### src/rtl/mips_multicycle_control.sv
// Multicycle MIPS main control FSM with memory-wait timeout.
// Drives datapath selects/enables; PC-on-branch gating on zero is external.
module mips_multicycle_control #(
  parameter int MEM_TIMEOUT = 15
) (
  input  logic       clk,
  input  logic       rst,
  input  logic [5:0] opcode,
  input  logic       mem_ready,
  input  logic       zero,
  output logic       pc_write,
  output logic       pc_write_cond,
  output logic       ir_write,
  output logic       reg_write,
  output logic       mem_req,
  output logic       mem_we,
  output logic       i_or_d,
  output logic       reg_dst,
  output logic       mem_to_reg,
  output logic       alu_src_a,
  output logic [1:0] alu_src_b,
  output logic [1:0] alu_op,
  output logic [1:0] pc_src,
  output logic       ext_sel,
  output logic [3:0] state,
  output logic       illegal_op,
  output logic       mem_err
);

  localparam int CW = $clog2(MEM_TIMEOUT + 1);
  localparam logic [CW-1:0] LAST = CW'(MEM_TIMEOUT - 1);

  localparam logic [5:0] OP_R    = 6'b000000;
  localparam logic [5:0] OP_J    = 6'b000010;
  localparam logic [5:0] OP_BEQ  = 6'b000100;
  localparam logic [5:0] OP_ADDI = 6'b001000;
  localparam logic [5:0] OP_ANDI = 6'b001100;
  localparam logic [5:0] OP_ORI  = 6'b001101;
  localparam logic [5:0] OP_LW   = 6'b100011;
  localparam logic [5:0] OP_SW   = 6'b101011;

  typedef enum logic [3:0] {
    FETCH  = 4'd0,
    DECODE = 4'd1,
    MEMADR = 4'd2,
    MEMRD  = 4'd3,
    MEMWB  = 4'd4,
    MEMWR  = 4'd5,
    REX    = 4'd6,
    RWB    = 4'd7,
    BEQ    = 4'd8,
    IEX    = 4'd9,
    IWB    = 4'd10,
    JMP    = 4'd11
  } state_t;

  state_t        cur, nxt;
  logic [5:0]    op_q;
  logic [CW-1:0] wait_cnt;
  logic          err_q, ill_q;
  logic          dec_ill, waiting, timeout;
  logic [1:0]    imm_aop;
  logic          imm_ext;
  logic          zero_unused;

  // Branch qualification by zero is done outside this block.
  assign zero_unused = zero;

  assign imm_aop = (op_q == OP_ORI)  ? 2'b11 :
                   (op_q == OP_ANDI) ? 2'b10 : 2'b00;
  assign imm_ext = (op_q == OP_ADDI);

  always_comb begin
    nxt           = cur;
    pc_write      = 1'b0;
    pc_write_cond = 1'b0;
    ir_write      = 1'b0;
    reg_write     = 1'b0;
    mem_req       = 1'b0;
    mem_we        = 1'b0;
    i_or_d        = 1'b0;
    reg_dst       = 1'b0;
    mem_to_reg    = 1'b0;
    alu_src_a     = 1'b0;
    alu_src_b     = 2'b00;
    alu_op        = 2'b00;
    pc_src        = 2'b00;
    ext_sel       = 1'b1;
    dec_ill       = 1'b0;
    waiting       = 1'b0;
    timeout       = 1'b0;
    if (rst) begin
      ext_sel = 1'b0;
    end else if (!err_q) begin
      // The cycle after a timeout is an idle FETCH bubble.
      case (cur)
        FETCH: begin
          mem_req   = 1'b1;
          alu_src_b = 2'b01;
          if (mem_ready) begin
            ir_write = 1'b1;
            pc_write = 1'b1;
            nxt      = DECODE;
          end
        end
        DECODE: begin
          alu_src_b = 2'b11;
          unique case (1'b1)
            (opcode == OP_LW) || (opcode == OP_SW): nxt = MEMADR;
            (opcode == OP_R): nxt = REX;
            (opcode == OP_BEQ): nxt = BEQ;
            (opcode == OP_ADDI) || (opcode == OP_ANDI) ||
            (opcode == OP_ORI): nxt = IEX;
            (opcode == OP_J): nxt = JMP;
            default: begin
              nxt     = FETCH;
              dec_ill = 1'b1;
            end
          endcase
        end
        MEMADR: begin
          alu_src_a = 1'b1;
          alu_src_b = 2'b10;
          nxt       = (op_q == OP_SW) ? MEMWR : MEMRD;
        end
        MEMRD: begin
          mem_req = 1'b1;
          i_or_d  = 1'b1;
          if (mem_ready) nxt = MEMWB;
        end
        MEMWB: begin
          reg_write  = 1'b1;
          mem_to_reg = 1'b1;
          nxt        = FETCH;
        end
        MEMWR: begin
          mem_req = 1'b1;
          mem_we  = 1'b1;
          i_or_d  = 1'b1;
          if (mem_ready) nxt = FETCH;
        end
        REX: begin
          alu_src_a = 1'b1;
          alu_op    = 2'b10;
          nxt       = RWB;
        end
        RWB: begin
          reg_write = 1'b1;
          reg_dst   = 1'b1;
          nxt       = FETCH;
        end
        BEQ: begin
          alu_src_a     = 1'b1;
          alu_op        = 2'b01;
          pc_src        = 2'b01;
          pc_write_cond = 1'b1;
          nxt           = FETCH;
        end
        IEX: begin
          alu_src_a = 1'b1;
          alu_src_b = 2'b10;
          alu_op    = imm_aop;
          ext_sel   = imm_ext;
          nxt       = IWB;
        end
        IWB: begin
          reg_write = 1'b1;
          alu_op    = imm_aop;
          ext_sel   = imm_ext;
          nxt       = FETCH;
        end
        JMP: begin
          pc_write = 1'b1;
          pc_src   = 2'b10;
          nxt      = FETCH;
        end
        default: nxt = FETCH;
      endcase
      waiting = mem_req & ~mem_ready;
      timeout = waiting && (wait_cnt == LAST);
      if (timeout) nxt = FETCH;
    end
  end

  always_ff @(posedge clk or posedge rst) begin
    if (rst) begin
      cur      <= FETCH;
      op_q     <= '0;
      wait_cnt <= '0;
      err_q    <= 1'b0;
      ill_q    <= 1'b0;
    end else begin
      cur   <= nxt;
      err_q <= timeout;
      ill_q <= dec_ill;
      if (cur == DECODE) op_q <= opcode;
      if ((nxt != cur) || timeout) wait_cnt <= '0;
      else if (waiting) wait_cnt <= wait_cnt + 1'b1;
    end
  end

  assign state      = cur;
  assign illegal_op = ill_q;
  assign mem_err    = err_q;

endmodule

### config.mk
export PLATFORM = ihp-sg13g2
export DESIGN_NAME = mips_multicycle_control
export DESIGN_NICKNAME = d
export VERILOG_FILES = /design/src/rtl/mips_multicycle_control.sv
export SDC_FILE = /design/constraint.sdc
export NUM_CORES = 1
export LEC_CHECK = 0
export BUFFER_PORTS_ARGS = -buffer_cell sg13g2_buf_2
export CORE_MARGIN = 24
export CORE_UTILIZATION = 39
export DETAILED_ROUTE_END_ITERATION = 8
export HOLD_SLACK_MARGIN = 0.08
export PLACE_DENSITY_LB_ADDON = 0.2
export SYNTH_ARGS = -nofsm -noshare
export SYNTH_HDL_FRONTEND = slang
export SYNTH_SLANG_ARGS = --single-unit
### constraint.sdc
create_clock -name clk -period 3.1 [get_ports clk]
set_input_delay 0.62 -clock clk [delete_from_list [all_inputs] [get_ports clk]]
set_output_delay 0.62 -clock clk [all_outputs]
set_load 0.05 [all_outputs]
==> reports/metrics.csv, run 1 <==
stage,metric,value,unit
clock_tree,Post-CTS Resized,0,
job,max_cap viols,0,
yosys,syn nets,182,
global_route,Metal4 usage in global routing,0,%
hold_path,Hold Crit Class,flop to flop,
clock_tree,clock root cell,buf_4,
global_route,Metal3 Track Usage GR,8.51,%
setup_path,CP Capture Type,primary output,
yosys,post-synth design cell area,2330,um^2
timing,final period utilization,65.8,%
clock_tree,total clock sinks,16,
die,row count,19,
drt,Metal4 Routed Length,128,um
yosys,Synth area leaders,"dfrbpq_1 34%, nand2_1 5.3%, nor2_1 5.3%",
yosys,top_reg_cell synth,dfrbpq_1,
drt,Metal2 wire length,2.40,mm
drt,WL Metal3,2.73,mm
setup_path,worst-path cell chain,buf_2 > nor2_2 > nand2b_2 > nor2_1 > and4_1 > or2_1 > buf_2,
pwr,Pleak,187,nW
layout,Reg area,784,um^2
timing,worst-margin pin slew,252,ps
yosys,post-synth top area share,33.7,%
global_route,first-pass GRT wire length,8.44,mm
drt,vias per inst,6.34,
global_route,total gr overflow,0,
pwr,Power Total,915,uW
setup_path,critical path's most frequent cell,buf_2,
global_route,number of global-route vias before repair,1383,
hold_path,Worst Hold Path EP,op_q[0]$_DFFE_PP0P_,
setup_path,RR Startpoint,state[0]$_DFF_PP0_,
timing,Final Hold Viols,0,
die,Tap Cells,0,
place,port buffer count,31,
setup_path,worst r2r dst,wait_cnt[1]$_DFFE_PP0P_,
drt,via count,1338,
global_route,initial antenna violation count,0,
setup_path,Worst Path Arrival,1420,ps
die,Die Wd,125,um
yosys,Avg Inst Size Synth,13.5,um^2
hold_path,hold_sp,op_q[0]$_DFFE_PP0P_,
setup_path,Crit-path slowest cell,and4_1,
setup_path,Crit Path Category,primary input to primary output,
drt,Initial DRT Pass Iterations,4,
clock_tree,CTS Buf Count,5,
die,Die H,125,um
drt,DR iter-0 viols,88,
yosys,YS warnings,1,
global_route,largest net degree at the start of global routing,9,
clock_tree,"Setup Fix Bufs, Post-CTS",0,
timing,Post-Route Skew,1.10,ps
layout,Ant. Diodes,0,
place,DP Wirelength,4.29,mm
clock_tree,CTS tree,done,
yosys,Synth Instances,172,
timing,setup tns final,0,ps
clock_tree,worst-skew pair later-pin latency,180,ps
drt,final wirelength,5.26,mm
setup_path,CP Data Required Time,2480,ps
layout,fin cells,211,
yosys,"Seq/Total Area, Yosys",33.7,%
place,Placed Cells,206,
timing,max_slew headroom,90.0,%
layout,area of the multi-input gates,1420,um^2
timing,RSZ-0062 raised after global routing,no,
timing,Final Setup Violations,0,
timing,Fmax,490,MHz
drt,# DRC,0,
drt,DRT antenna net count,0,
global_route,Most Crowded Layer GR,Metal2,
setup_path,Setup crit start kind,primary input,
setup_path,R2R cell count,8,
timing,pins over their fanout limit,0,
global_route,GRT Total Usage,4.84,%
pwr,VDD IR max,1.70,mV
layout,Fill cells,349,
run_status,status,finished clean,
layout,# nets final,223,
clock_tree,clock transition at the registers of the reported paths,30,ps
yosys,top post-synthesis cells by count,"17 x nand2_1, 17 x nor2_1, 16 x dfrbpq_1, 13 x o21ai_1, 12 x a21oi_1",
timing,Final Max Slew Viols,0,
setup_path,crit path max fanout,6,
yosys,synthesized flop and latch total,16,
global_route,Metal2 Usage GRT,11.1,%
setup_path,reg2reg setup slack,1520,ps
drt,Routed WL per cell,24.9,um
place,RePlAce Congestion,0.538,
layout,synthesis-to-layout area growth,15.0,%
die,overall die area,15700,um^2
layout,share of cells above drive strength 1,21.3,%
clock_tree,Post-CTS Hold Buffers,0,
die,core box area,5520,um^2
die,I/O pins,33,
yosys,dominant cell type by area after synthesis,dfrbpq_1,
die,Starting Density,42.2,%
clock_tree,"buffers from clock root to sink, at most",2,
setup_path,CP peak stage delay,180,ps
clock_tree,CTS HTree Levels,2,
timing,crit path time final,2040,ps
pwr,Pwr Density,342,nW/um^2
yosys,Synth cell types,36,
hold_path,WHS Path Cells,2,
==> cells in the final DEF, fill, tap and decap left out, types with 2 or more instances in the layout <==
cell	netlist	final
inv_1	7	7
and4_1	2	2
nand2b_1	7	7
buf_2	2	31
xnor2_1	3	3
a22oi_1	6	6
o21ai_1	13	13
xor2_1	2	2
nor3_1	7	7
and2_1	2	2
buf_1	3	10
and3_1	2	2
a21o_1	4	4
buf_4	1	5
nand2_1	17	17
a21oi_1	12	12
dfrbpq_1	16	16
mux2_1	6	6
nor4_1	6	6
nand3_1	5	5
nor2_1	17	17
or2_1	8	8
nor2b_1	9	9
nand4_1	2	2
nand2b_2	2	2
==> final cells by class <==
class / instances / area share (%)
timing repair buffer: 41 / 13.2
clock buffer: 5 / 2.71
multi-input combinational: 141 / 53.1
inverter: 8 / 1.70
sequential: 16 / 29.3
==> worst max path at each step <==
stage	start	endpoint	slack [ps]	depth (start not counted)
floorplan	rst	pc_src[0]	760	4
global placement	rst	pc_write	1070	7
detailed placement	rst	pc_write	1060	7
CTS	rst	pc_write	1050	7
global route	rst	pc_write	990	7
finish	rst	pc_write	1060	7
==> cell families (layout without fill, tap and decap cells) <==
group	Yosys count	count (layout)	share of synthesized area [%]
xor+xnor	5	5	3.12
buf+inv	15	54	5.30
simple gates	92	92	36.4
mux	7	7	5.54
compound gates	37	37	16.0
flops	16	16	33.7
==> critical path: cells and delay by family <==
family	cells	cell delay [ps]
buffers and inverters	2	220
AND/OR/NAND/NOR	5	590
==> metrics by stage <==
stage	area [um^2]	worst slack [ps]	hold slack (ps)	utilization (%)
floorplan	2330	757	271	-
global placement	2600	1070	285	47.2
detailed placement	2600	1060	287	47.2
CTS	2670	1050	296	48.5
global route	2670	986	329	48.5
finish	2670	1060	297	48.5
==> flip-flops by register name, indices dropped and copies added, names as in the netlist <==
register / flops
op_q: 6
state: 4
wait_cnt: 4
illegal_op: 1
mem_err: 1
==> metal layers <==
metal	share of wire (%)	vias up
Metal2	46	631
Metal1	-	689
Metal3	52	18
Metal5	0	-
Metal4	2.4	0
==> power breakdown <==
group,internal (mW),total (mW),switching (mW)
clock,0.0590,0.104,0.0451
sequential,0.376,0.410,0.0337
combinational,0.155,0.401,0.245
total,0.591,0.915,0.324
No activity file was read; power rests on OpenSTA's default activity.
==> run 2, diff against run 1 <==
==> constraint.sdc (replaced) <==
create_clock -name clk -period 1.91 [get_ports clk]
set_input_delay 0.382 -clock clk [delete_from_list [all_inputs] [get_ports clk]]
set_output_delay 0.382 -clock clk [all_outputs]
set_load 0.05 [all_outputs]
==> reports/metrics.csv, run 2 (synthesized netlist as in run 1, its figures left out) <==
stage,metric,value,unit
run_status,status,finished clean,
die,Tap Cells,0,
place,port buffer count,31,
setup_path,R2R cell count,8,
global_route,first-pass GRT wire length,8.52,mm
timing,Final Max Slew Viols,0,
layout,synthesis-to-layout area growth,15.9,%
layout,fin cells,213,
clock_tree,total clock sinks,16,
timing,setup tns final,0,ps
timing,Fmax,612,MHz
pwr,VDD IR max,3.51,mV
clock_tree,CTS HTree Levels,2,
die,core box area,5520,um^2
global_route,number of global-route vias before repair,1407,
timing,Post-Route Skew,2.35,ps
timing,worst-margin pin slew,241,ps
setup_path,CP Capture Type,primary output,
drt,# DRC,0,
drt,vias per inst,6.42,
global_route,total gr overflow,0,
global_route,GRT Total Usage,4.84,%
timing,Final Setup Violations,0,
die,Die Wd,125,um
layout,"Core Util, Final",48.9,%
layout,share of cells above drive strength 1,21.6,%
setup_path,Worst Path Arrival,1250,ps
layout,"commonest non-fill, non-tap cell in the layout",buf_2,
pwr,Pleak,185,nW
clock_tree,Post-CTS Resized,0,
pwr,Flop pwr share,44.6,%
clock_tree,CTS tree,done,
timing,crit path time final,1630,ps
timing,Final Hold Viols,0,
drt,via count,1367,
layout,area of the multi-input gates,1430,um^2
pwr,Int Power,962,uW
setup_path,Critical Path Start,state[0]$_DFF_PP0_,
die,row count,19,
die,I/O pins,33,
setup_path,RR Startpoint,state[0]$_DFF_PP0_,
setup_path,worst r2r dst,wait_cnt[1]$_DFFE_PP0P_,
layout,Ant. Diodes,0,
layout,Fill cells,353,
hold_path,Hold Crit Class,flop to flop,
setup_path,crit path max fanout,5,
layout,Reg with most FFs,op_q,
place,RePlAce Congestion,0.541,
drt,DR iter-0 viols,85,
clock_tree,"Setup Fix Bufs, Post-CTS",0,
die,Starting Density,42.2,%
pwr,Clock power frac,11.7,%
layout,max FFs per register,6,
clock_tree,CTS Buf Count,5,
drt,DRT antenna net count,0,
pwr,Power Total,1.50,mW
clock_tree,Post-CTS Hold Buffers,0,
setup_path,Crit Path Category,flop to primary output,
pwr,Pwr Density,558,nW/um^2
pwr,P_sw,542,uW
place,Placed Cells,208,
global_route,largest net degree at the start of global routing,9,
pwr,Logic pwr share,43.7,%
setup_path,reg2reg setup slack,310,ps
layout,# nets final,225,
timing,RSZ-0062 raised after global routing,no,
global_route,initial antenna violation count,0,
drt,Routed WL per cell,25.2,um
setup_path,CP Data Required Time,1530,ps
timing,max_slew headroom,90.4,%
timing,pins over their fanout limit,0,
clock_tree,"buffers from clock root to sink, at most",2,
layout,Reg area,784,um^2
drt,Initial DRT Pass Iterations,4,
setup_path,Setup crit start kind,flop,
drt,final wirelength,5.37,mm
timing,final period utilization,85.5,%
clock_tree,worst-skew pair later-pin latency,180,ps
clock_tree,clock root cell,buf_4,
clock_tree,clock transition at the registers of the reported paths,40,ps
layout,"commonest non-fill, non-tap cells in the layout","31 x buf_2, 17 x nand2_1, 17 x nor2_1",
die,overall die area,15700,um^2
setup_path,Critical Path End,mem_req,
die,Die H,125,um
place,DP Wirelength,4.35,mm
pwr,Sw Ratio,36.1,%
job,max_cap viols,0,
-- run 2: how the worst min path moves through the flow --
stage	slack, ps	cells after the start	start	endpoint
after detailed placement	290	2	op_q[0]$_DFFE_PP0P_	op_q[0]$_DFFE_PP0P_
after floorplan	270	2	op_q[0]$_DFFE_PP0P_	op_q[0]$_DFFE_PP0P_
after global placement	290	2	op_q[0]$_DFFE_PP0P_	op_q[0]$_DFFE_PP0P_
final	300	2	op_q[0]$_DFFE_PP0P_	op_q[0]$_DFFE_PP0P_
after global routing	320	2	op_q[0]$_DFFE_PP0P_	op_q[0]$_DFFE_PP0P_
after CTS	300	2	op_q[0]$_DFFE_PP0P_	op_q[0]$_DFFE_PP0P_
-- run 2: power by group through the flow --
| stage | combinational [mW] | clock, mW | sequential [mW] |
|---|---|---|---|
| after global routing | 0.715 | 0.195 | 0.682 |
| after detailed placement | 0.648 | 0 | 0.679 |
| after global placement | 0.643 | 0 | 0.674 |
| after floorplan | 0.474 | 0 | 0.703 |
| after CTS | 0.659 | 0.177 | 0.671 |
| final | 0.658 | 0.176 | 0.671 |
-- run 2: routing by layer --
layer	track usage, %	share of wire [%]	wire length [um]	up-vias
Metal1	-	-	-	696
Metal2	10.7	44	2370	629
Metal3	8.83	52	2800	42
Metal4	0	3.8	202	0
Metal5	0	0	0	-
-- run 2: area by class of cell --
class                      instances  share of cell area, %
sequential                        16                   29.1
timing repair buffer              43                   13.7
multi-input combinational        141                   52.9
inverter                           8                   1.68
clock buffer                       5                   2.69
-- run 2: critical path: stages, from the launching register on --
cell and delay (ps):
dfrbpq_1 240, buf_1 160, xnor2_1 230, mux2_2 190, nor2b_1 100, buf_2 160
-- run 2: per-stage QoR --
stage	hold WS, ps	cell area (um^2)	setup slack, ps
final	300	2700	277
after global routing	318	2700	147
after CTS	303	2700	271
after detailed placement	293	2620	291
after global placement	288	2620	328
after floorplan	271	2330	8.20
